Note: the PDK is modified. The flow below ran on ASAP7 with modified .lib files, in which the cells' delays, pin capacitances and power were randomly rescaled. The results are therefore not those of the original ASAP7. The other PDK files (.lef, .gds, wire RC) are unchanged.

File: src/rtl/collision_scheduler.sv
// rtl/collision_scheduler.sv - per-frame Pac-Man/ghost tile collision scheduler, lives and death hold.
// Optional macro COLLISION_FRIGHTENED_EN adds ghost_frightened / ghost_eaten.
module collision_scheduler #(
  parameter int N_GHOSTS    = 4,
  parameter int TILE_SHIFT  = 4,
  parameter int START_LIVES = 3,
  parameter int DEATH_HOLD  = 2
) (
  input  logic                     clk,
  input  logic                     rst_n,
  input  logic                     frame_tick,
  input  logic [10:0]              pacman_pos_x,
  input  logic [9:0]               pacman_pos_y,
  input  logic [11*N_GHOSTS-1:0]   ghost_pos_x,
  input  logic [10*N_GHOSTS-1:0]   ghost_pos_y,
`ifdef COLLISION_FRIGHTENED_EN
  input  logic [N_GHOSTS-1:0]      ghost_frightened,
  output logic [N_GHOSTS-1:0]      ghost_eaten,
`endif
  output logic                     busy,
  output logic                     done,
  output logic                     pacman_is_dead,
  output logic [2:0]               hit_ghost_id,
  output logic [N_GHOSTS-1:0]      hit_mask,
  output logic [2:0]               lives,
  output logic                     game_over,
  output logic                     overrun
);

  localparam logic [1:0] S_IDLE   = 2'd0;
  localparam logic [1:0] S_CHECK  = 2'd1;
  localparam logic [1:0] S_REPORT = 2'd2;
  localparam logic [1:0] S_HOLD   = 2'd3;
  localparam logic [2:0] LAST_IDX  = 3'(N_GHOSTS - 1);
  localparam logic [3:0] HOLD_LOAD = 4'(DEATH_HOLD);

  logic [1:0]              state_q, state_d;
  logic [2:0]              idx_q, idx_d;
  logic [10:0]             px_q, px_d;
  logic [9:0]              py_q, py_d;
  logic [11*N_GHOSTS-1:0]  gx_q, gx_d;
  logic [10*N_GHOSTS-1:0]  gy_q, gy_d;
  logic [N_GHOSTS-1:0]     acc_q, acc_d;
  logic [N_GHOSTS-1:0]     hit_mask_q, hit_mask_d;
  logic [2:0]              hit_id_q, hit_id_d;
  logic [2:0]              lives_q, lives_d;
  logic [3:0]              hold_q, hold_d;
  logic                    done_q, done_d;
  logic                    dead_q, dead_d;
  logic                    game_over_q, game_over_d;
  logic                    overrun_q, overrun_d;

  logic                    start;
  logic                    last;
  logic                    match;
  logic                    fatal;
  logic [N_GHOSTS-1:0]     onehot;
  logic [10:0]             gx_sel;
  logic [9:0]              gy_sel;
  logic [2:0]              low_id;

  assign start = (state_q == S_IDLE) && frame_tick && !game_over_q;
  assign last  = (state_q == S_CHECK) && (idx_q == LAST_IDX);

  // Only the snapshot is compared, so inputs may move freely during a round.
  always_comb begin
    gx_sel = '0;
    gy_sel = '0;
    onehot = '0;
    for (int i = 0; i < N_GHOSTS; i++) begin
      if (idx_q == 3'(i)) begin
        gx_sel    = gx_q[i*11 +: 11];
        gy_sel    = gy_q[i*10 +: 10];
        onehot[i] = 1'b1;
      end
    end
    match = ((gx_sel >> TILE_SHIFT) == (px_q >> TILE_SHIFT)) &&
            ((gy_sel >> TILE_SHIFT) == (py_q >> TILE_SHIFT));
  end

`ifdef COLLISION_FRIGHTENED_EN
  logic [N_GHOSTS-1:0] fr_q, fr_d, eat_acc_q, eat_acc_d, eaten_q, eaten_d;
  logic                fr_sel;

  assign fr_sel = |(fr_q & onehot);
  assign fatal  = match && !fr_sel;

  always_comb begin
    fr_d      = fr_q;
    eat_acc_d = eat_acc_q;
    eaten_d   = '0;
    if (start) begin
      fr_d      = ghost_frightened;
      eat_acc_d = '0;
    end else if (state_q == S_CHECK) begin
      eat_acc_d = eat_acc_q | (onehot & fr_q & {N_GHOSTS{match}});
      // A fatal hit in the same frame cancels any eating.
      if (last) eaten_d = (|acc_d) ? '0 : eat_acc_d;
    end
  end

  always_ff @(posedge clk or negedge rst_n) begin
    if (!rst_n) begin
      fr_q      <= '0;
      eat_acc_q <= '0;
      eaten_q   <= '0;
    end else begin
      fr_q      <= fr_d;
      eat_acc_q <= eat_acc_d;
      eaten_q   <= eaten_d;
    end
  end

  assign ghost_eaten = eaten_q;
`else
  assign fatal = match;
`endif

  always_comb begin
    state_d     = state_q;
    idx_d       = idx_q;
    px_d        = px_q;
    py_d        = py_q;
    gx_d        = gx_q;
    gy_d        = gy_q;
    acc_d       = acc_q;
    hit_mask_d  = hit_mask_q;
    hit_id_d    = hit_id_q;
    lives_d     = lives_q;
    hold_d      = hold_q;
    game_over_d = game_over_q;
    overrun_d   = overrun_q;
    done_d      = 1'b0;
    dead_d      = 1'b0;
    low_id      = 3'd0;
    case (state_q)
      S_IDLE: begin
        if (start) begin
          px_d    = pacman_pos_x;
          py_d    = pacman_pos_y;
          gx_d    = ghost_pos_x;
          gy_d    = ghost_pos_y;
          acc_d   = '0;
          idx_d   = 3'd0;
          state_d = S_CHECK;
        end
      end
      S_CHECK: begin
        if (frame_tick) overrun_d = 1'b1;
        acc_d = acc_q | (onehot & {N_GHOSTS{fatal}});
        idx_d = idx_q + 3'd1;
        if (last) begin
          for (int i = N_GHOSTS - 1; i >= 0; i--) begin
            if (acc_d[i]) low_id = 3'(i);
          end
          state_d    = S_REPORT;
          done_d     = 1'b1;
          hit_mask_d = acc_d;
          hit_id_d   = low_id;
          if (|acc_d) begin
            dead_d  = 1'b1;
            lives_d = lives_q - 3'd1;
            if (lives_q == 3'd1) game_over_d = 1'b1;
          end
        end
      end
      S_REPORT: begin
        if (frame_tick) overrun_d = 1'b1;
        if (dead_q && !game_over_q && (DEATH_HOLD > 0)) begin
          state_d = S_HOLD;
          hold_d  = HOLD_LOAD;
        end else begin
          state_d = S_IDLE;
        end
      end
      default: begin
        if (frame_tick) begin
          hold_d = hold_q - 4'd1;
          if (hold_q == 4'd1) state_d = S_IDLE;
        end
      end
    endcase
  end

  always_ff @(posedge clk or negedge rst_n) begin
    if (!rst_n) begin
      state_q     <= S_IDLE;
      idx_q       <= 3'd0;
      px_q        <= '0;
      py_q        <= '0;
      gx_q        <= '0;
      gy_q        <= '0;
      acc_q       <= '0;
      hit_mask_q  <= '0;
      hit_id_q    <= 3'd0;
      lives_q     <= 3'(START_LIVES);
      hold_q      <= 4'd0;
      done_q      <= 1'b0;
      dead_q      <= 1'b0;
      game_over_q <= 1'b0;
      overrun_q   <= 1'b0;
    end else begin
      state_q     <= state_d;
      idx_q       <= idx_d;
      px_q        <= px_d;
      py_q        <= py_d;
      gx_q        <= gx_d;
      gy_q        <= gy_d;
      acc_q       <= acc_d;
      hit_mask_q  <= hit_mask_d;
      hit_id_q    <= hit_id_d;
      lives_q     <= lives_d;
      hold_q      <= hold_d;
      done_q      <= done_d;
      dead_q      <= dead_d;
      game_over_q <= game_over_d;
      overrun_q   <= overrun_d;
    end
  end

  assign busy           = (state_q == S_CHECK) || (state_q == S_REPORT);
  assign done           = done_q;
  assign pacman_is_dead = dead_q;
  assign hit_ghost_id   = hit_id_q;
  assign hit_mask       = hit_mask_q;
  assign lives          = lives_q;
  assign game_over      = game_over_q;
  assign overrun        = overrun_q;

endmodule

File: config.mk
export PLATFORM = asap7
export DESIGN_NAME = collision_scheduler
export DESIGN_NICKNAME = d
export VERILOG_FILES = /design/src/rtl/collision_scheduler.sv
export SDC_FILE = /design/constraint.sdc
export NUM_CORES = 1
export LEC_CHECK = 0
export ABC_AREA = 1
export BC_NLDM_LIB_FILES = /design/modified/asap7sc7p5t_AO_RVT_FF_nldm_211120.lib /design/modified/asap7sc7p5t_INVBUF_RVT_FF_nldm_220122.lib /design/modified/asap7sc7p5t_OA_RVT_FF_nldm_211120.lib /design/modified/asap7sc7p5t_SIMPLE_RVT_FF_nldm_211120.lib /design/modified/asap7sc7p5t_SEQ_RVT_FF_nldm_220123.lib
export BUFFER_PORTS_ARGS = -buffer_cell BUFx2_ASAP7_75t_R
export CAP_MARGIN = 30
export CORE_MARGIN = 3
export CORE_UTILIZATION = 50
export CORNER = BC
export CTS_CLUSTER_SIZE = 28
export DETAILED_ROUTE_END_ITERATION = 8
export PLACE_DENSITY = 0.88
export SKIP_LAST_GASP = 1
export SLEW_MARGIN = 25
export SYNTH_ARGS = -nofsm -noshare
export SYNTH_HDL_FRONTEND = slang
export SYNTH_SLANG_ARGS = --single-unit
File: constraint.sdc
# times in ps, capacitances in fF
create_clock -name clk -period 180 [get_ports clk]
set_input_delay 27 -clock clk [delete_from_list [all_inputs] [get_ports clk]]
set_output_delay 27 -clock clk [all_outputs]
set_load 1 [all_outputs]
File: asap7_excerpts/config.mk
# Excerpt of asap7/config.mk
# The design's config.mk overrides what is set with ?=.
export DONT_USE_CELLS          = *x1p*_ASAP7* *xp*_ASAP7*
export DONT_USE_CELLS          += SDF* ICG*
export IO_PLACER_H             ?= M4
export IO_PLACER_V             ?= M5
export PLACE_DENSITY ?= 0.60
export MIN_ROUTING_LAYER       ?= M2
export MIN_CLK_ROUTING_LAYER   ?= M4
export MAX_ROUTING_LAYER       ?= M7
File: asap7_excerpts/tech.lef
# Excerpt of asap7/lef/asap7_tech_1x_201209.lef
LAYER M2
  TYPE ROUTING ;
  DIRECTION HORIZONTAL ;
  WIDTH 0.018 ;
  PITCH 0.045 0.036 ;
END M2
LAYER M3
  TYPE ROUTING ;
  DIRECTION VERTICAL ;
  PITCH 0.036 ;
  WIDTH 0.018 ;
END M3
LAYER M4
  TYPE ROUTING ;
  DIRECTION HORIZONTAL ;
  PITCH 0.048 ;
  WIDTH 0.024 ;
END M4
LAYER M5
  TYPE ROUTING ;
  DIRECTION VERTICAL ;
  PITCH 0.048 ;
  WIDTH 0.024 ;
END M5
LAYER M6
  TYPE ROUTING ;
  DIRECTION HORIZONTAL ;
  PITCH 0.064 ;
  WIDTH 0.032 ;
END M6
LAYER M7
  TYPE ROUTING ;
  DIRECTION VERTICAL ;
  PITCH 0.064 ;
  WIDTH 0.032 ;
  TYPE ROUTING ;
  DIRECTION VERTICAL ;
END M7
# Excerpt of asap7/lef/asap7sc7p5t_28_R_1x_220121a.lef
SITE asap7sc7p5t
  CLASS CORE ;
  SIZE 0.054 BY 0.270 ;
END asap7sc7p5t
File: asap7_excerpts/setRC.tcl
# Excerpt of asap7/setRC.tcl
# kohm/um and fF/um, for estimates until the routed wires are extracted.
set_layer_rc -layer M2 -resistance 4.62311E-02 -capacitance 1.84542E-01
set_layer_rc -layer M3 -resistance 3.63251E-02 -capacitance 1.53955E-01
set_layer_rc -layer M4 -resistance 2.03083E-02 -capacitance 1.89434E-01
set_layer_rc -layer M5 -resistance 1.93005E-02 -capacitance 1.71593E-01
set_layer_rc -layer M6 -resistance 1.18619E-02 -capacitance 1.76146E-01
set_layer_rc -layer M7 -resistance 1.25311E-02 -capacitance 1.47030E-01
set_wire_rc -signal -resistance 3.23151E-02 -capacitance 1.73323E-01
set_wire_rc -clock -resistance 5.13971E-02 -capacitance 1.44549E-01
File: asap7_excerpts/modified/cells.lib
/* Modified .lib (not the original ASAP7 values) */
/* An excerpt, not the whole library; the values are the modified ones that the flow read. Cells:
   for some kinds of gate, the type with the most instances after synthesis of the first run. It
   also covers part of the worst setup path after layout of the first run. Some of that path's arcs
   have their delay table, with only the index points near the path's slews and loads. Of an arc's
   conditions, only those that set its delay on the path are kept. Further tables are examples, with
   their first few index points only. All files have the units and conditions of the first.
   Everything else is left out. */
/* /design/modified/asap7sc7p5t_AO_RVT_FF_nldm_211120.lib (modified) */
library (asap7sc7p5t_AO_RVT_FF_nldm_211120) {
  delay_model : table_lookup;
  capacitive_load_unit (1,ff);
  leakage_power_unit : "1pW";
  time_unit : "1ps";
  voltage_unit : "1V";
  nom_voltage : 0.77;
  lu_table_template (delay_template_7x7_x1) {
    variable_1 : input_net_transition;
    variable_2 : total_output_net_capacitance;
  }
  cell (AO21x1_ASAP7_75t_R) {
    area : 0.08748;
    leakage_power () {
      value : 128.764;
    }
    pin (Y) {
      direction : output;
      function : "(A1 * A2) + (B)";
      max_capacitance : 46.08;
    }
    pin (A1) {
      direction : input;
      capacitance : 0.489806;
      rise_capacitance : 0.489806;
      fall_capacitance : 0.483162;
    }
    pin (A2) {
      direction : input;
      capacitance : 0.500997;
      rise_capacitance : 0.500997;
      fall_capacitance : 0.500861;
    }
    pin (B) {
      direction : input;
      capacitance : 0.501226;
      rise_capacitance : 0.495186;
      fall_capacitance : 0.501226;
    }
  }
  cell (AOI21x1_ASAP7_75t_R) {
    area : 0.11664;
    pin (Y) {
      direction : output;
      function : "(!A1 * !B) + (!A2 * !B)";
      max_capacitance : 23.04;
      timing () {
        related_pin : "A2";
        timing_sense : negative_unate;
        timing_type : combinational;
        cell_rise (delay_template_7x7_x1) {
          index_1 ("10, 20");
          index_2 ("2.88, 5.76, 11.52");
          values ( \
            "13.3555, 20.1519, 33.7778", \
            "15.5895, 22.453, 36.0591" \
          );
        }
      }
    }
    pin (A1) {
      direction : input;
      capacitance : 0.979434;
      rise_capacitance : 0.966391;
      fall_capacitance : 0.979434;
    }
    pin (A2) {
      direction : input;
      capacitance : 0.860918;
      rise_capacitance : 0.860184;
      fall_capacitance : 0.860918;
    }
    pin (B) {
      direction : input;
      capacitance : 0.98088;
      rise_capacitance : 0.98088;
      fall_capacitance : 0.978913;
    }
  }
}
/* /design/modified/asap7sc7p5t_INVBUF_RVT_FF_nldm_220122.lib (modified) */
library (asap7sc7p5t_INVBUF_RVT_FF_nldm_211120) {
  lu_table_template (delay_template_7x7_x1) {
    variable_1 : input_net_transition;
    variable_2 : total_output_net_capacitance;
  }
  cell (BUFx2_ASAP7_75t_R) {
    area : 0.0729;
    leakage_power () {
      value : 86.1088;
    }
    pin (Y) {
      direction : output;
      function : "A";
      max_capacitance : 92.16;
    }
    pin (A) {
      direction : input;
      capacitance : 0.605894;
      rise_capacitance : 0.605894;
      fall_capacitance : 0.605541;
    }
  }
  cell (BUFx6f_ASAP7_75t_R) {
    area : 0.1458;
    pin (Y) {
      direction : output;
      function : "A";
      max_capacitance : 184.32;
      timing () {
        related_pin : "A";
        timing_sense : positive_unate;
        timing_type : combinational;
        cell_rise (delay_template_7x7_x1) {
          index_1 ("10, 20");
          index_2 ("2.88, 5.76, 11.52, 23.04");
          values ( \
            "7.27046, 8.23382, 9.89366, 12.9677", \
            "8.71553, 9.69006, 11.3571, 14.4497" \
          );
        }
      }
    }
    pin (A) {
      direction : input;
      capacitance : 1.39982;
      rise_capacitance : 1.39982;
      fall_capacitance : 1.3961;
    }
  }
  cell (INVx1_ASAP7_75t_R) {
    area : 0.04374;
    leakage_power () {
      value : 46.315;
    }
    pin (Y) {
      direction : output;
      function : "!A";
      max_capacitance : 46.08;
    }
    pin (A) {
      direction : input;
      capacitance : 0.704227;
      rise_capacitance : 0.704188;
      fall_capacitance : 0.704227;
    }
  }
  cell (INVx3_ASAP7_75t_R) {
    area : 0.0729;
    pin (Y) {
      direction : output;
      function : "!A";
      max_capacitance : 92.16;
      timing () {
        related_pin : "A";
        timing_sense : negative_unate;
        timing_type : combinational;
        cell_fall (delay_template_7x7_x1) {
          index_1 ("10, 20");
          index_2 ("2.88, 5.76, 11.52");
          values ( \
            "5.24358, 7.28914, 10.8824", \
            "6.67199, 9.37121, 13.5369" \
          );
        }
      }
    }
    pin (A) {
      direction : input;
      capacitance : 2.01823;
      rise_capacitance : 2.01743;
      fall_capacitance : 2.01823;
    }
  }
}
/* /design/modified/asap7sc7p5t_OA_RVT_FF_nldm_211120.lib (modified) */
library (asap7sc7p5t_OA_RVT_FF_nldm_211120) {
  lu_table_template (delay_template_7x7_x1) {
    variable_1 : input_net_transition;
    variable_2 : total_output_net_capacitance;
  }
  power_lut_template (power_template_7x7_x1) {
    variable_1 : input_transition_time;
    variable_2 : total_output_net_capacitance;
  }
  cell (OA21x2_ASAP7_75t_R) {
    area : 0.10206;
    leakage_power () {
      value : 152.727;
    }
    pin (Y) {
      direction : output;
      function : "(A1 * B) + (A2 * B)";
      max_capacitance : 92.16;
      internal_power () {
        related_pin : "B";
        when : "(!A1 * A2)";
        rise_power (power_template_7x7_x1) {
          index_1 ("5, 10");
          index_2 ("1.44, 2.88");
          values ( \
            "0.13266, 0.138799", \
            "0.129055, 0.134787" \
          );
        }
      }
    }
    pin (A1) {
      direction : input;
      capacitance : 0.482318;
      rise_capacitance : 0.475894;
      fall_capacitance : 0.482318;
    }
    pin (A2) {
      direction : input;
      capacitance : 0.505822;
      rise_capacitance : 0.505822;
      fall_capacitance : 0.505768;
    }
    pin (B) {
      direction : input;
      capacitance : 0.49633;
      rise_capacitance : 0.49633;
      fall_capacitance : 0.490817;
    }
  }
  cell (OAI22x1_ASAP7_75t_R) {
    area : 0.1458;
    pin (Y) {
      direction : output;
      function : "(!A1 * !A2) + (!B1 * !B2)";
      max_capacitance : 46.08;
      timing () {
        related_pin : "A1";
        timing_sense : negative_unate;
        timing_type : combinational;
        when : "(!A2 * B1 * !B2)";
        cell_rise (delay_template_7x7_x1) {
          index_1 ("5, 10");
          index_2 ("1.44, 2.88");
          values ( \
            "6.76507, 9.51581", \
            "7.54927, 10.3337" \
          );
        }
      }
    }
    pin (A1) {
      direction : input;
      capacitance : 0.934159;
      rise_capacitance : 0.921406;
      fall_capacitance : 0.934159;
    }
    pin (A2) {
      direction : input;
      capacitance : 1.04145;
      rise_capacitance : 1.04145;
      fall_capacitance : 1.0407;
    }
    pin (B1) {
      direction : input;
      capacitance : 0.861424;
      rise_capacitance : 0.860348;
      fall_capacitance : 0.861424;
    }
    pin (B2) {
      direction : input;
      capacitance : 0.974423;
      rise_capacitance : 0.974423;
      fall_capacitance : 0.961592;
    }
  }
}
/* /design/modified/asap7sc7p5t_SIMPLE_RVT_FF_nldm_211120.lib (modified) */
library (asap7sc7p5t_SIMPLE_RVT_FF_nldm_250407) {
  lu_table_template (delay_template_7x7) {
    variable_1 : input_net_transition;
    variable_2 : total_output_net_capacitance;
  }
  power_lut_template (power_template_7x7) {
    variable_1 : input_transition_time;
    variable_2 : total_output_net_capacitance;
  }
  cell (AND2x2_ASAP7_75t_R) {
    area : 0.08748;
    cell_leakage_power : 87.7339;
    leakage_power () {
      value : 87.7339;
    }
    pin (Y) {
      direction : output;
      function : "(A * B)";
      max_capacitance : 92.16;
      timing () {
        related_pin : "A";
        timing_sense : positive_unate;
        timing_type : combinational;
        cell_rise (delay_template_7x7) {
          index_1 ("5, 10, 20");
          index_2 ("1.44, 2.88");
          values ( \
            "10.9948, 12.8775", \
            "11.7287, 13.6096", \
            "13.0384, 14.9293" \
          );
        }
      }
    }
    pin (A) {
      direction : input;
      capacitance : 0.446766;
      rise_capacitance : 0.446766;
      fall_capacitance : 0.437846;
    }
    pin (B) {
      direction : input;
      capacitance : 0.455839;
      rise_capacitance : 0.45515;
      fall_capacitance : 0.455839;
    }
  }
  cell (NAND2x1_ASAP7_75t_R) {
    area : 0.08748;
    cell_leakage_power : 123.409;
    leakage_power () {
      value : 123.409;
    }
    pin (Y) {
      direction : output;
      function : "(!A) + (!B)";
      max_capacitance : 46.08;
      timing () {
        related_pin : "A";
        timing_sense : negative_unate;
        timing_type : combinational;
        cell_rise (delay_template_7x7) {
          index_1 ("5, 10");
          index_2 ("2.88, 5.76");
          values ( \
            "10.7829, 16.8231", \
            "12.1082, 18.1706" \
          );
        }
      }
      internal_power () {
        related_pin : "B";
        rise_power (power_template_7x7) {
          index_1 ("5, 10, 20");
          index_2 ("0.72, 1.44, 2.88");
          values ( \
            "0.217553, 0.237856, 0.256433", \
            "0.198421, 0.216036, 0.236525", \
            "0.191658, 0.202196, 0.216333" \
          );
        }
      }
    }
    pin (A) {
      direction : input;
      capacitance : 1.21925;
      rise_capacitance : 1.21925;
      fall_capacitance : 1.1812;
    }
    pin (B) {
      direction : input;
      capacitance : 1.22102;
      rise_capacitance : 1.2192;
      fall_capacitance : 1.22102;
    }
  }
  cell (NOR2x1_ASAP7_75t_R) {
    area : 0.08748;
    cell_leakage_power : 67.4332;
    leakage_power () {
      value : 67.4332;
    }
    pin (Y) {
      direction : output;
      function : "(!A * !B)";
      max_capacitance : 46.08;
      timing () {
        related_pin : "B";
        timing_sense : negative_unate;
        timing_type : combinational;
        cell_fall (delay_template_7x7) {
          index_1 ("10, 20, 40");
          index_2 ("0.72, 1.44");
          values ( \
            "5.39124, 6.89496", \
            "6.69582, 8.68414", \
            "8.44831, 11.0328" \
          );
        }
      }
    }
    pin (A) {
      direction : input;
      capacitance : 1.25286;
      rise_capacitance : 1.21066;
      fall_capacitance : 1.25286;
    }
    pin (B) {
      direction : input;
      capacitance : 1.26982;
      rise_capacitance : 1.26982;
      fall_capacitance : 1.26756;
    }
  }
  cell (OR3x1_ASAP7_75t_R) {
    area : 0.08748;
    cell_leakage_power : 144.885;
    leakage_power () {
      value : 144.885;
    }
    pin (Y) {
      direction : output;
      function : "(A) + (B) + (C)";
      max_capacitance : 46.08;
      timing () {
        related_pin : "A";
        timing_sense : positive_unate;
        timing_type : combinational;
        cell_rise (delay_template_7x7) {
          index_1 ("5, 10");
          index_2 ("0.72, 1.44");
          values ( \
            "8.28799, 10.0149", \
            "9.45553, 11.1846" \
          );
        }
      }
    }
    pin (A) {
      direction : input;
      capacitance : 0.568715;
      rise_capacitance : 0.568715;
      fall_capacitance : 0.567646;
    }
    pin (B) {
      direction : input;
      capacitance : 0.533473;
      rise_capacitance : 0.52327;
      fall_capacitance : 0.533473;
    }
    pin (C) {
      direction : input;
      capacitance : 0.562253;
      rise_capacitance : 0.550852;
      fall_capacitance : 0.562253;
    }
  }
  cell (TIEHIx1_ASAP7_75t_R) {
    area : 0.04374;
    cell_leakage_power : 1.51348;
    leakage_power () {
      value : 1.51348;
    }
    pin (H) {
      direction : output;
      function : "1";
    }
  }
  cell (XOR2x1_ASAP7_75t_R) {
    area : 0.17496;
    cell_leakage_power : 200.916;
    leakage_power () {
      value : 200.916;
    }
    pin (Y) {
      direction : output;
      function : "(A * !B) + (!A * B)";
      max_capacitance : 46.08;
      timing () {
        related_pin : "B";
        timing_sense : positive_unate;
        timing_type : combinational;
        when : "!A";
        cell_rise (delay_template_7x7) {
          index_1 ("10, 20");
          index_2 ("0.72, 1.44, 2.88");
          values ( \
            "11.3808, 12.8647, 15.7119", \
            "12.8612, 14.4024, 17.3114" \
          );
        }
      }
    }
    pin (A) {
      direction : input;
      capacitance : 2.02354;
      rise_capacitance : 2.02354;
      fall_capacitance : 2.00836;
    }
    pin (B) {
      direction : input;
      capacitance : 2.01933;
      rise_capacitance : 2.01933;
      fall_capacitance : 1.94627;
    }
  }
}
/* /design/modified/asap7sc7p5t_SEQ_RVT_FF_nldm_220123.lib (modified) */
library (asap7sc7p5t_SEQ_RVT_FF_nldm_220123) {
  lu_table_template (delay_template_7x7) {
    variable_1 : input_net_transition;
    variable_2 : total_output_net_capacitance;
  }
  power_lut_template (passive_power_template_7x1) {
    variable_1 : input_transition_time;
  }
  cell (DFFASRHQNx1_ASAP7_75t_R) {
    area : 0.37908;
    leakage_power () {
      value : 245.966;
    }
    pin (QN) {
      direction : output;
      function : "IQN";
      max_capacitance : 46.08;
      timing () {
        related_pin : "CLK";
        timing_sense : non_unate;
        timing_type : rising_edge;
        cell_rise (delay_template_7x7) {
          index_1 ("5, 10");
          index_2 ("1.44, 2.88, 5.76");
          values ( \
            "22.2617, 25.468, 30.7909", \
            "23.1006, 26.3084, 31.6302" \
          );
        }
      }
    }
    pin (CLK) {
      direction : input;
      capacitance : 0.39749;
      rise_capacitance : 0.39749;
      fall_capacitance : 0.397337;
      internal_power () {
        when : "(!D * !RESETN * !SETN * !QN)";
        rise_power (passive_power_template_7x1) {
          index_1 ("5, 10");
          values ( \
            "0.357915, 0.352736" \
          );
        }
      }
    }
    pin (D) {
      direction : input;
      capacitance : 0.492509;
      rise_capacitance : 0.492509;
      fall_capacitance : 0.490204;
    }
    pin (RESETN) {
      direction : input;
      capacitance : 0.634298;
      rise_capacitance : 0.634298;
      fall_capacitance : 0.632239;
    }
    pin (SETN) {
      direction : input;
      capacitance : 0.919923;
      rise_capacitance : 0.918067;
      fall_capacitance : 0.919923;
    }
    ff (IQN,IQNN) {
      clear : "!SETN";
      clocked_on : "CLK";
      next_state : "!D";
      preset : "!RESETN";
    }
  }
}
The following results are with the modified .lib, not the original.
==> Word level (Yosys, flattened, before mapping) <==
Index checks and enable logic that the tools add are counted.
{ "word_totals": {"output_inout_bits": 15, "in_bits": 108, "romBits": 0, "latchBits": 0, "regBits": 132, "mem_bits_rw": 0, "mem_count": 0} }
{ "op_classes": {"bitwise_logic": 3, "muxes": 34, "magnitude_cmp": 0, "add_sub_neg": 3, "n_div": 0, "n_eq_ne": 12, "n_reduce_logical": 24, "n_shift": 0, "multipliers": 0} }
{ "op_table": {"columns": ["operator", "n"], "rows": [
  ["11-bit two-way mux", 4],
  ["10-bit two-way mux", 4],
  ["4-bit one-hot mux with 2 select lines", 2],
  ["2-bit two-way mux", 6],
  ["3-bit two-way mux", 4],
  ["4-bit two-way mux", 3],
  ["1-bit two-way mux", 9],
  ["2-bit AND reduction", 4],
  ["4-bit AND reduction", 2],
  ["4-bit nonzero test", 2],
  ["7-bit equality test", 1],
  ["3-bit by 1-bit equality test with 1-bit output, second input constant", 2],
  ["3-bit by 2-bit equality test with 1-bit output, second input constant", 2],
  ["6-bit equality test", 1],
  ["2-bit != test, second input constant", 3],
  ["2-bit one-hot mux with 3 select lines", 1],
  ["3-bit one-hot mux with 2 select lines", 1],
  ["3-bit AND reduction", 2],
  ["1-bit logical AND", 5],
  ["4-bit AND", 1],
  ["4-bit by 1-bit equality test with 1-bit output, second input constant", 1],
  ["4-bit bitwise OR", 1],
  ["2-bit nonzero test", 2],
  ["2-bit OR reduction", 2],
  ["11 further kinds", 11]
]} }

==> Longest topological paths before layout <==
Gate-level depths: netlist of the first run.
{ "logic_depth": {"ltp_word": 13, "ltp_mapped": 15, "mapped_depth_nobuf": 13} }

==> Worst setup path after synthesis of the first run <==
Ideal clock, no wire load.
{ "synth_timing": {"path_type": "register -> register", "from": "register idx_q[0]", "to": "register lives_q[0], in the netlist lives[0]", "stages_incl_launch_ff": 16, "period_less_slack_ps": 179.8, "n_path_buf": 2, "arrival_time_ps": 171.7, "slack_ps": 0.2, "cell_sequence": "DFFASRHQNx1 -> BUFx12f -> NOR2x2 -> NAND2x2 -> BUFx6f -> OAI22x1 -> OAI21x1 -> INVx1 -> OAI22x1 -> NOR2x1 -> NAND2x1 -> NOR2x2 -> AOI21x1 -> NAND2x1 -> OAI21x1 -> XOR2x1"} }
{ "synth_via": {"elab_chain_cells": 11, "word_cells_on_any_way": 24, "classes_between": "5 x eq/ne; 12 x mux; 2 x bitwise; 5 x reduce/logical"} }
{ "synth_lines": {"columns": ["item", "line_no", "text"], "rows": [
  ["start, declared", "38", "logic [2:0] idx_q, idx_d;"],
  ["start signal, assigned", "204", "idx_q <= idx_d;"],
  ["3-bit logical NOT", "71", "if (idx_q == 3'(i)) begin"],
  ["11-bit two-way mux or 10-bit two-way mux (tied branches) (4 in series)", "71", null],
  ["7-bit equality test or 6-bit equality test (tied branches)", "77, 78", null],
  ["1-bit logical AND", "77", "match = ((gx_sel >> TILE_SHIFT) == (px_q >> TILE_SHIFT)) &&"],
  ["4-bit AND", "150", "acc_d = acc_q | (onehot & {N_GHOSTS{fatal}});"],
  ["4-bit bitwise OR", "150", null],
  ["4-bit OR reduction", "160", "if (|acc_d) begin"],
  ["3-bit AND reduction (no line) *", null, null],
  ["end signal, assigned", "196", "lives_q <= 3'(START_LIVES);"],
  ["end signal, assigned", "212", "lives_q <= lives_d;"],
  ["end, declared", "46", "logic [2:0] lives_q, lives_d;"]
]} }
Mark *: on every way between the ends. The rest lies on a longest branch, timed or not.
A chain may end at the register's enable or synchronous reset.

==> Final worst setup path of the first run <==
{ "layout_timing": {"from": "register idx_q[0]", "to": "register lives_q[2], in the netlist lives[2]"} }
The elaborated chain is that of the path after synthesis.

==> Cells and area after synthesis of the first run, for the excerpt's cell types <==
{ "synth_cell_usage": {"columns": ["cell_type", "n", "area_um2"], "rows": [
  ["DFFASRHQNx1", 91, 34.496],
  ["NAND2x1", 62, 5.424],
  ["INVx1", 61, 2.668],
  ["OA21x2", 58, 5.919],
  ["OAI22x1", 34, 4.957],
  ["AO21x1", 26, 2.274],
  ["NOR2x1", 18, 1.575],
  ["AND2x2", 17, 1.487],
  ["BUFx2", 15, 1.094],
  ["BUFx6f", 5, 0.729],
  ["AOI21x1", 5, 0.583],
  ["XOR2x1", 2, 0.350],
  ["OR3x1", 1, 0.087],
  ["INVx3", 1, 0.073],
  ["TIEHIx1", 1, 0.044],
  ["types not in the excerpt (13)", 53, 7.261],
  ["all cells", 450, 69.022]
]} }

==> Slew, load and delay along the final worst setup path of the first run <==
Loads are pin plus wire capacitance. Wire resistance can move a delay away from a plain table lookup.
{ "layout_path_start": {"path_type": "register -> register", "launch_clock_arrival_ps": 26.3} }
{ "layout_path_arcs": {"columns": ["cell_type", "pins", "edge_in_out", "input_wire_delay_ps", "input_slew_ps", "output_load_fF", "arc_delay_ps"], "rows": [
  ["DFFASRHQNx1", "CLK->QN", "rise->rise", 0.0, 9.9, 1.79, 23.8],
  ["BUFx6f", "A->Y", "rise->rise", 0.3, 11.6, 12.67, 9.8],
  ["INVx3", "A->Y", "rise->fall", 0.8, 10.2, 3.69, 5.7],
  ["NAND3x2", "B->Y", "fall->rise", 0.3, 7.4, 3.31, 10.1],
  ["BUFx6f", "A->Y", "rise->rise", 0.2, 15.8, 7.52, 8.5],
  ["BUFx3", "A->Y", "rise->rise", 1.1, 7.7, 1.23, 6.9],
  ["OAI22x1", "A1->Y", "rise->fall", 0.2, 3.4, 2.82, 8.0],
  ["OAI21x1", "A1->Y", "fall->rise", 0.1, 13.6, 0.73, 7.2],
  ["INVx1", "A->Y", "rise->fall", 0.0, 8.5, 1.12, 5.3],
  ["OAI22x1", "A1->Y", "fall->rise", 0.1, 6.5, 1.46, 7.0],
  ["NOR2x1", "B->Y", "rise->fall", 0.1, 13.0, 1.30, 7.1],
  ["NAND2x1", "A->Y", "fall->rise", 0.1, 9.1, 2.99, 11.9],
  ["NOR2x2", "B->Y", "rise->fall", 0.5, 18.5, 4.19, 9.8],
  ["AOI21x1", "A2->Y", "fall->rise", 0.4, 13.2, 3.41, 15.2],
  ["NAND2x2", "A->Y", "rise->fall", 0.5, 23.9, 3.33, 8.1],
  ["OAI21x1", "A1->Y", "fall->rise", 0.2, 11.5, 2.84, 10.8],
  ["XOR2x1", "B->Y", "rise->rise", 0.2, 16.3, 0.54, 11.9]
]} }
{ "layout_capture": {"arrival_time_ps": 198.5, "t_required_ps": 198.3, "slack_ps": -0.2} }

The following results are with the modified .lib, not the original.
==> results of run 1 <==
-- placed cells by master, fill, tap and decap left out --
master | synthesis | routed
DFFASRHQNx1 | 91 | 91
TIEHIx1 | 1 | 91
BUFx2 | 15 | 84
NAND2x1 | 62 | 62
INVx1 | 61 | 58
OA21x2 | 58 | 58
OAI22x1 | 34 | 34
AO21x1 | 26 | 26
OAI21x1 | 20 | 20
BUFx3 | 0 | 20
NOR2x1 | 18 | 18
AND2x2 | 17 | 17
NOR3x1 | 13 | 13
BUFx6f | 5 | 11
BUFx4 | 0 | 9
AOI21x1 | 5 | 5
AND3x1 | 5 | 5
INVx2 | 2 | 4
INVx3 | 1 | 3
NAND3x2 | 3 | 3
BUFx4f | 1 | 3
NOR2x2 | 2 | 2
NAND2x2 | 2 | 2
XOR2x1 | 2 | 2
BUFx12 | 0 | 2
AND5x1 | 1 | 1
XOR2x2 | 1 | 1
OR3x1 | 1 | 1
AO22x1 | 1 | 1
TIELOx1 | 1 | 1
-- sequential cells by signal, indices dropped and copies added, names as in the netlist --
name            cells
hold_q              4
done                1
state_q             2
hit_mask            4
gx_q               28
hit_ghost_id        2
py_q                6
gy_q               24
lives               3
px_q                7
idx_q               3
pacman_is_dead      1
acc_q               4
overrun             1
game_over           1
-- cell usage after synthesis (2+ instances only) --
cell type	count
AND2x2	17
AND3x1	5
AO21x1	26
AOI21x1	5
BUFx2	15
BUFx6f	5
DFFASRHQNx1	91
INVx1	61
INVx2	2
NAND2x1	62
NAND2x2	2
NAND3x2	3
NOR2x1	18
NOR2x2	2
NOR3x1	13
OA21x2	58
OAI21x1	20
OAI22x1	34
XOR2x1	2
-- timing repair --
item	in CTS	in global routing
hold buffers	0	0
gates cloned	0	2
setup buffers	1	7
endpoints found under the setup margin	2	9
pin swaps	7	21
gates resized for setup	0	5
-- worst paths after layout --
path | startpoint | to
max | idx_q[0]$_DFFE_PN0P_ | lives[2]$_DFFE_PN0P_
min | rst_n | done$_DFF_PN0_
max reg2reg | idx_q[0]$_DFFE_PN0P_ | lives[2]$_DFFE_PN0P_
min reg2reg | hit_ghost_id[0]$_DFFE_PN0P_ | hit_ghost_id[0]$_DFFE_PN0P_
max in group asynchronous | rst_n | gy_q[27]$_DFFE_PN0P_
min in group clk | ghost_pos_x[9] | gx_q[9]$_DFFE_PN0P_
-- cell families after synthesis --
family,Yosys count,synth area share [%]
compound gates,144,23.5
simple gates,124,18.4
flops,91,50.0
buf+inv,86,7.33
xor+xnor,3,0.739
other cells,2,0.127
-- power groups by stage --
stage                     Clock (uW)  Combinational [uW]  Sequential [uW]
after detailed placement           0                1650             1510
after global placement             0                1610             1510
after CTS                        416                1650             1500
after global routing             439                1770             1520
final                            413                1680             1500
after floorplan                    0                1430             1480
-- through the flow --
stage               instances  util [%]  hold slack (ps)  worst slack (ps)
floorplan                 540         -             12.8             0.155
global placement          708      61.7             21.3              3.36
detailed placement        708      61.7             21.3             0.155
CTS                       725      63.1             9.31            0.0177
global route              732      63.6             5.96             -7.48
finish                    732      63.6             5.59            -0.233
-- per-layer routing --
layer | part of all wire, % | vias up | GRT usage [%]
M1 | - | 1760 | -
M2 | 32 | 2503 | 11.2
M3 | 45 | 295 | 9.98
M4 | 15 | 80 | 3.49
M5 | 8.0 | 4 | 3.47
M6 | 0 | 0 | 0
M7 | 0 | - | 0
-- final cells by class --
cell class,instances,area [um2]
Clock buffer,15,1.76
Tie cell,92,4.02
Multi-Input combinational cell,271,29.4
Sequential cell,91,34.5
Timing Repair Buffer,114,9.45
Clock inverter,1,0.0729
Fill cell,639,48.3
Inverter,64,2.92
Tap cell,84,2.45
==> qor.yml, run 1 <==
power:
  pwr-share-comb_pct: 46.8
  power.total_uw: 3590
  sw_frac_of_total_pct: 41.2
  power.internal_uw: 2110
  power_leakage_uw: 0.0535
  peakVddDrop_mv: 12.5
  power.share.clock_pct: 11.5
  p_per_area_mw_per_mm2: 42500
  power_switching_uw: 1480
  seqPwrFrac_pct: 41.8
setup_path:
  crit_buf_inv: 5
  crit_family: "compound AO/OA/AOI/OAI gates"
  end_kind: "register"
  critPathMaxFanout: 6
  rr_worst_depth: 16
  crit_path_top_delay_cell: "DFFASRHQNx1"
  crit_cells: 16
  critPathRequiredTime_ps: 198
  worst_ep_arrival_time_ps: 199
  critical_path_class: "reg2reg"
  rrSetupSlack_ps: -0.2
  start_kind: "register"
  critical-path-max-stage-delay_ps: 24
  path_cells: "BUFx6f > INVx3 > NAND3x2 > BUFx6f > BUFx3 > OAI22x1 > OAI21x1 > INVx1 > OAI22x1 > NOR2x1 > NAND2x1 > NOR2x2 > AOI21x1 > NAND2x2 > OAI21x1 > XOR2x1"
cts:
  cts_tree: "built"
  clk_path_buf_depth: 2
  cts_buffers: 9
  cts-root-buf: "BUFx4"
  htreeDepth: 3
  clock-sinks: 91
  clk_latency_ps: 26
  clk_pin_slew_ps: 10
synth:
  syn-cell-area_um2: 69.0
  async_flop_share_pct: 100
  netlist_instances: 450
  ys_ff_latch: 91
  yosys-top-cells-area: "DFFASRHQNx1 (50%), OA21x2 (8.6%), NAND2x1 (7.9%)"
  netlist.area_leader.share_pct: 50.0
  seq_area_frac_synth_pct: 50.0
  ys.flop_type: "DFFASRHQNx1"
  synthDistinctLibCells: 28
  yosysWarnings: 1
  avgSynthCellArea_um2: 0.153
  synth_largest_area_cell: "DFFASRHQNx1"
placement:
  placed_area_um2: 82.0
  numPortBuffers: 81
  dp_hpwl_um: 1140
  gp_congestion: 0.540
layout:
  stdcell_area_um2: 84.5
  layout.nets: 751
  areaGrowthSynthToFinish_pct: 22.5
  drive_above_1_share_pct: 33.8
  diodes: 0
global_routing:
  grt_max_degree: 92
  grt_usage_pct: 5.66
  grt_pass1_wl_um: 2300
  overflow: 0
  grt_pass1_vias: 4464
detailed_routing:
  drt_iter0_drc: 117
  dr_total_vias: 4642
  drt-m2-wl_um: 470
  drtAntennaViolNets: 0
  wl_m3_um: 651
  vias_per_cell: 6.34
  dr_wl_m4_um: 221
  wl_um: 1460
  routedWlPerCell_um: 1.99
  drtPass1Iterations: 4
  route.detailed.drc: 0
floorplanning:
  die-area_um2: 315
  coreArea_um2: 133
  dieWidth_um: 17.7
  fp.dieH_um: 17.7
  start_util_pct: 51.9
  io_pins: 123
  fp-row-count: 42
timing:
  setup_tns_ps: -0.265
  worst_slew_pin_slew_ps: 165
  setup_ws_ps: -0.233
  slew_headroom_pct: 48.4
  fin_crit_ps: 180
  setup_violations: 2
  rsz0062_at_grt: "yes"
  min_period_over_period_pct: 100
  worst_clock_skew_ps: 1.85
  fmax_mhz: 5550
  hold_viol: 0
  finalMaxSlewViolations: 0
job:
  maxCapViolCount: 0
run_status:
  violations: "setup timing"
  outcome: "finished with violations"
worst_hold_path:
  hp-class: "in2async"
No activity file was read; power rests on OpenSTA's default activity.
==> run 2: changes to the inputs <==
--- a/config.mk
+++ b/config.mk
@@ -9,12 +9,15 @@
 export BC_NLDM_LIB_FILES = /design/modified/asap7sc7p5t_AO_RVT_FF_nldm_211120.lib /design/modified/asap7sc7p5t_INVBUF_RVT_FF_nldm_220122.lib /design/modified/asap7sc7p5t_OA_RVT_FF_nldm_211120.lib /design/modified/asap7sc7p5t_SIMPLE_RVT_FF_nldm_211120.lib /design/modified/asap7sc7p5t_SEQ_RVT_FF_nldm_220123.lib
 export BUFFER_PORTS_ARGS = -buffer_cell BUFx2_ASAP7_75t_R
 export CAP_MARGIN = 30
+export CELL_PAD_IN_SITES_DETAIL_PLACEMENT = 2
+export CELL_PAD_IN_SITES_GLOBAL_PLACEMENT = 2
+export CORE_ASPECT_RATIO = 1.5
 export CORE_MARGIN = 3
-export CORE_UTILIZATION = 50
+export CORE_UTILIZATION = 40
 export CORNER = BC
 export CTS_CLUSTER_SIZE = 28
 export DETAILED_ROUTE_END_ITERATION = 8
-export PLACE_DENSITY = 0.88
+export PLACE_DENSITY = 0.95
 export SKIP_LAST_GASP = 1
 export SLEW_MARGIN = 25
 export SYNTH_ARGS = -nofsm -noshare
==> constraint.sdc (replaced) <==
# times in ps, capacitances in fF
create_clock -name clk -period 220 [get_ports clk]
set_input_delay 33 -clock clk [delete_from_list [all_inputs] [get_ports clk]]
set_output_delay 33 -clock clk [all_outputs]
set_load 1 [all_outputs]
The following results are with the modified .lib, not the original.
==> run 2 against run 1 <==
Effect of this change:
- the run now ends clean
- die area rose by 17%
- register-to-register slack better by 11 ps
- clock power shrank 20%
- routed wire length up 16%
- first-iteration DRC count down 58%
- combinational power shrank 21%
- worst hold slack improved by 9.5 ps
- cell area fell by 1.0%
- maximum frequency down 14%
- sequential power fell by 17%
- sequential cell count did not move
- critical path depth decreased by 4
==> qor.yml, run 2 (synthesized netlist as in run 1, its figures left out) <==
placement:
  gp_congestion: 0.526  # -2.6%
  place_inst: 729  # +3.0%
  numPortBuffers: 81  # unchanged
  dp_hpwl_um: 1340  # +17%
run_status:
  outcome: "finished clean"
floorplanning:
  dieWidth_um: 16.7  # -5.8%
  die-area_um2: 369  # +17%
  fp.dieH_um: 22.1  # +24%
  io_pins: 123  # unchanged
  start_util_pct: 41.2  # -11 points
  fp-row-count: 58  # +38%
  coreArea_um2: 167  # +26%
layout:
  areaGrowthSynthToFinish_pct: 21.3
  drive_above_1_share_pct: 31.9  # -1.9 points
  diodes: 0  # unchanged
  layout.nets: 736  # -2.0%
  largest_register_ffs: 28  # unchanged
  reg_top3: "gx_q: 28 flops, gy_q: 24 flops, px_q: 7 flops"
  top_register: "gx_q"
  final_cells: 749  # +2.3%
  num-fill-cells: 1077  # +69%
  final_cell_mix: "DFFASRHQNx1 (91), TIEHIx1 (91), BUFx2 (81), NAND2x1 (62), INVx1 (60)"
setup_path:
  start_kind: "register"
  critPathMaxFanout: 14  # +8
  critPathRequiredTime_ps: 239  # +41 ps
  end_kind: "register"
  r2r-start: "idx_q[2]$_DFFE_PN0P_"
  worst_ep_arrival_time_ps: 229  # +30 ps
  critical_path.startpoint: "idx_q[2]$_DFFE_PN0P_"
  critical_path_class: "reg2reg"
worst_hold_path:
  hp-class: "in2reg"
  min_from: "ghost_pos_y[16]"
detailed_routing:
  drt_iter0_drc: 49  # -58%
  drtPass1Iterations: 4  # unchanged
  route.detailed.drc: 0  # unchanged
  drtAntennaViolNets: 0  # unchanged
  wl_um: 1690  # +16%
  dr_total_vias: 4569  # -1.6%
  vias_per_cell: 6.10  # -3.8%
  routedWlPerCell_um: 2.26  # +13%
timing:
  hold_viol: 0  # unchanged
  fin_crit_ps: 210  # +29.4 ps
  slew_headroom_pct: 70.5  # +22 points
  rsz0062_at_grt: "no"
  setup_tns_ps: 0  # +0.265 ps
  min_period_over_period_pct: 95.3  # -4.8 points
  fmax_mhz: 4770  # -14%
  worst_slew_pin_slew_ps: 94.5  # -70.5 ps
  worst_clock_skew_ps: 2.89  # +1.04 ps
  finalMaxSlewViolations: 0  # unchanged
  setup_violations: 0  # -2
cts:
  htreeDepth: 3  # unchanged
  clk_pin_slew_ps: 13  # +3 ps
  clock-sinks: 91  # unchanged
  clk_path_buf_depth: 2  # unchanged
  cts_buffers: 9  # unchanged
  ctsHoldBuffers: 0  # unchanged
  clk_latency_ps: 28  # about the same
  cts-root-buf: "BUFx4"
  cts_resized: 0  # unchanged
  postCtsSetupBuffers: 0  # -1
  cts_tree: "built"
global_routing:
  grt_pass1_vias: 4777  # +7.0%
  overflow: 0  # unchanged
  grt_max_degree: 44  # -52%
  grt_usage_pct: 5.55  # -0.11 points
  grt_pass1_wl_um: 2590  # +13%
job:
  maxCapViolCount: 0  # unchanged
power:
  power_leakage_uw: 0.0509  # -4.8%
  peakVddDrop_mv: 8.40  # -33%
  p_per_area_mw_per_mm2: 34600  # -19%
run 2: changes by cell type in the layout (fill, tap and decap cells not counted), sizes merged:
| cell | change |
|---|---|
| INV | +2 |
| BUF | -17 |
run 2: path summary, 6_finish.rpt:
check	to	slack, ps	cells past startpoint
min	gy_q[16]$_DFFE_PN0P_	15	2
max reg2reg	lives[0]$_DFFE_PN1P_	10	12
max	lives[0]$_DFFE_PN1P_	10	12
max in group asynchronous	py_q[8]$_DFFE_PN0P_	153	2
min reg2reg	hit_ghost_id[1]$_DFFE_PN0P_	21	1
min in group asynchronous	overrun$_DFFE_PN0P_	16	1
run 2: report_power, final:
group          internal, uW  total (uW)  switching, uW
logic                   498        1320            826
clock network           140         330            190
registers              1020        1240            216
total                  1660        2890           1230
run 2: routing by layer:
layer  share of wire, %  routed length [um]  track usage (%)  vias to the layer above
M1                    -                   -                -                     1727
M2                   32                 534             9.65                     2581
M3                   51                 861             11.7                      195
M4                  9.7                 164             2.68                       66
M5                  7.7                 131             3.06                        0
M6                    0                   0                0                        0
M7                    0                   0                0                        -
run 2: cell type report:
class / count / area [um2] / area share, %
clock buffers: 13 / 1.50 / 1.79
clock inverters: 3 / 0.262 / 0.314
inverters: 64 / 2.87 / 3.43
multi-input cells: 271 / 29.4 / 35.1
flip-flops and latches: 91 / 34.5 / 41.2
well taps: 116 / 3.38 / 4.04
tie cells: 92 / 4.02 / 4.81
repair buffers: 99 / 7.77 / 9.29
run 2: through the flow:
stage | hold WS [ps] | worst slack, ps | util, % | area, um2 | total power (uW)
2_1_floorplan | 18.8 | 40.2 | - | 73.0 | 2380
6_report | 15.1 | 10.3 | 50.0 | 83.7 | 2890
3_3_place_gp | 21.2 | 9.20 | 48.6 | 81.4 | 2490
4_1_cts | 14.8 | 5.66 | 49.7 | 83.2 | 2880
3_5_place_dp | 21.4 | 5.69 | 48.6 | 81.4 | 2550
5_1_grt | 13.5 | 1.00 | 50.0 | 83.7 | 3010
run 2: critical path, stage by stage, from the launching register on:
cell and delay (ps):
DFFASRHQNx1 39, NAND3x2 32, OAI22x1 14, OAI21x1 8, INVx1 6, OAI22x1 9, NOR2x1 9, NAND2x1 10
NOR2x2 10, AOI21x1 22, NAND2x2 10, OAI21x1 13, XOR2x1 13
==> run 3: changes to the inputs <==
--- a/config.mk
+++ b/config.mk
@@ -17,7 +17,10 @@
 export CORNER = BC
 export CTS_CLUSTER_SIZE = 28
 export DETAILED_ROUTE_END_ITERATION = 8
+export GPL_ROUTABILITY_DRIVEN = 0
 export PLACE_DENSITY = 0.95
+export RECOVER_POWER = 25
+export REMOVE_ABC_BUFFERS = 1
 export SKIP_LAST_GASP = 1
 export SLEW_MARGIN = 25
 export SYNTH_ARGS = -nofsm -noshare
The following results are with the modified .lib, not the original.
==> run 3 against run 2 <==
Effect of this change:
- maximum frequency decreased by 0.46%
- sequential power about the same
- power is 1.8% higher
- combinational power is essentially flat
- critical path depth up 2
- sequential share of layout area about the same
- clock skew about the same
- clock-buffer cell count is 1 lower
- sequential cell count unchanged
- cell count is 0.53% lower
- first-iteration DRC count increased by 90%
- worst hold slack worse by 0.29 ps
- critical endpoint unchanged
- highest routed layer unchanged
==> qor.yml, run 3 (synthesized netlist as in run 1, its figures left out) <==
timing:
  hold-worst-slack_ps: 14.8  # -0.289 ps
  finalMaxSlewViolations: 0  # unchanged
  setup_ws_ps: 9.37  # -0.973 ps
  slew_headroom_pct: 57.7  # -13 points
  setup_violations: 0  # unchanged
  worst_slew_pin_slew_ps: 135  # +40.8 ps
  fmax_mhz: 4750  # -0.46%
  worst_clock_skew_ps: 2.85  # -0.0450 ps
  fin_crit_ps: 211  # +0.973 ps
  min_period_over_period_pct: 95.7  # +0.44 points
  hold_viol: 0  # unchanged
  rsz0062_at_grt: "no"
layout:
  areaGrowthSynthToFinish_pct: 21.1  # about the same
  num-fill-cells: 1076  # -0.093%
  layout.nets: 732  # -0.54%
  regArea_um2: 34.5  # unchanged
  final_cell_mix: "DFFASRHQNx1 (91), TIEHIx1 (91), BUFx2 (81), NAND2x1 (62), INVx1 (60)"
  multi_input_area_um2: 29.4  # unchanged
  largest_register_ffs: 28  # unchanged
  drive_above_1_share_pct: 31.5  # -0.43 points
  stdcell_area_um2: 83.6  # about the same
  top_register: "gx_q"
  final_util_pct: 49.9  # about the same
  reg_top3: "gx_q: 28 flops, gy_q: 24 flops, px_q: 7 flops"
  diodes: 0  # unchanged
run_status:
  outcome: "finished clean"
cts:
  clk_path_buf_depth: 2  # unchanged
  clk_latency_ps: 28  # about the same
  clk_pin_slew_ps: 13  # about the same
  htreeDepth: 3  # unchanged
  clock-sinks: 91  # unchanged
  cts-root-buf: "BUFx4"
  cts_buffers: 9  # unchanged
  cts_tree: "built"
global_routing:
  grtUsagem4_pct: 2.42  # -0.26 points
  grt_max_degree: 87  # +98%
  busiest_layer: "M3"
  grt_pass1_vias: 4722  # -1.2%
  use_m2_pct: 9.35  # -0.30 points
  grt.m3_usage_pct: 12.2  # +0.49 points
  grt_usage_pct: 5.49  # -0.060 points
  overflow: 0  # unchanged
  grt_pass1_wl_um: 2580  # -0.35%
floorplanning:
  fp-row-count: 58  # unchanged
  io_pins: 123  # unchanged
  dieWidth_um: 16.7  # unchanged
  die-area_um2: 369  # unchanged
  fp.dieH_um: 22.1  # unchanged
  start_util_pct: 41.2  # unchanged
  coreArea_um2: 167  # unchanged
job:
  maxCapViolCount: 0  # unchanged
detailed_routing:
  drtPass1Iterations: 4  # unchanged
  drtAntennaViolNets: 0  # unchanged
  drt_iter0_drc: 93  # +90%
  vias_per_cell: 6.18  # +1.3%
  routedWlPerCell_um: 2.34  # +3.6%
  dr_total_vias: 4604  # +0.77%
  wl_um: 1740  # +3.1%
  route.detailed.drc: 0  # unchanged
placement:
  numPortBuffers: 81  # unchanged
  placed_area_um2: 81.0  # -0.54%
  dp_hpwl_um: 1270  # -5.7%
  dp_slack_ps: 7.30  # +1.61 ps
setup_path:
  worst_ep_arrival_time_ps: 230  # about the same
  critPathRequiredTime_ps: 239  # about the same
  rr_worst_depth: 14  # +2
  end_kind: "register"
  timing.rr.end: "lives[0]$_DFFE_PN1P_"
  critical_path_class: "reg2reg"
  critPathMaxFanout: 8  # -6
  start_kind: "register"
  r2r-start: "idx_q[1]$_DFFE_PN0P_"
  rrSetupSlack_ps: 9  # about the same
power:
  p_per_area_mw_per_mm2: 35200  # +1.9%
  power_leakage_uw: 0.0510  # +0.12%
  peakVddDrop_mv: 7.56  # -10%
worst_hold_path:
  min_from: "ghost_pos_y[5]"
  hold_end: "gy_q[5]$_DFFE_PN0P_"
  hold_depth: 2  # unchanged
  hp-class: "in2reg"
run 3: cell count changes in the layout (fill, tap and decap cells not counted):
cell,previous run,this run
BUFx24,0,1
BUFx3,13,9
BUFx5,2,0
INVx3,1,2
run 3: stage by stage:
step                power [uW]  std cells  TNS, ps
floorplan                 2320        518    -6934
global placement          2480        724        0
detailed placement        2530        724        0
CTS                       2920        740        0
global route              3050        745        0
finish                    2950        745        0
run 3: worst max-delay path by stage:
| stage | start | end | slack [ps] | depth (start not counted) |
|---|---|---|---|---|
| after global routing | idx_q[1]$_DFFE_PN0P_ | lives[0]$_DFFE_PN1P_ | 1 | 14 |
| after floorplan | state_q[1]$_DFFE_PN0P_ | gx_q[10]$_DFFE_PN0P_ | -107 | 5 |
| after CTS | idx_q[1]$_DFFE_PN0P_ | lives[0]$_DFFE_PN1P_ | 4 | 13 |
| final | idx_q[1]$_DFFE_PN0P_ | lives[0]$_DFFE_PN1P_ | 9 | 14 |
| after detailed placement | idx_q[1]$_DFFE_PN0P_ | lives[0]$_DFFE_PN1P_ | 7 | 13 |
| after global placement | idx_q[1]$_DFFE_PN0P_ | lives[0]$_DFFE_PN1P_ | 11 | 13 |
run 3: cell type report:
type	count	area share, %
inverters	64	3.44
multi-input cells	271	35.1
clock inverters	4	0.401
flip-flops and latches	91	41.3
clock buffers	12	2.04
tie cells	92	4.81
repair buffers	95	8.88
well taps	116	4.05
run 3: power by group:
part,total (uW),leakage (uW),switching [uW],internal [uW]
Clock,374,0.00179,205,169
Sequential,1240,0.0138,216,1020
Combinational,1330,0.0354,841,492
run 3: per-layer routing:
| layer | up-vias | wire (um) |
|---|---|---|
| M2 | 2631 | 545 |
| M6 | 0 | 0 |
| M3 | 194 | 929 |
| M5 | 0 | 114 |
| M1 | 1721 | - |
| M7 | - | 0 |
| M4 | 58 | 155 |
run 3: critical path: stages, from the launching register on:
cell and delay [ps]:
DFFASRHQNx1 38, INVx2 11, NAND3x2 17, BUFx3 12, OAI22x1 9, OAI21x1 8, INVx1 6, OAI22x1 9
NOR2x1 8, NAND2x1 11, NOR2x2 10, AOI21x1 21, NAND2x2 10, OAI21x1 13, XOR2x1 13
run 3: timing repair:
item / CTS / global route
hold endpoints to repair: 0 / 0
gates resized for setup: 0 / 0
hold buffers: 0 / 0
endpoints found under the setup margin: 0 / 2
setup buffers: 0 / 5
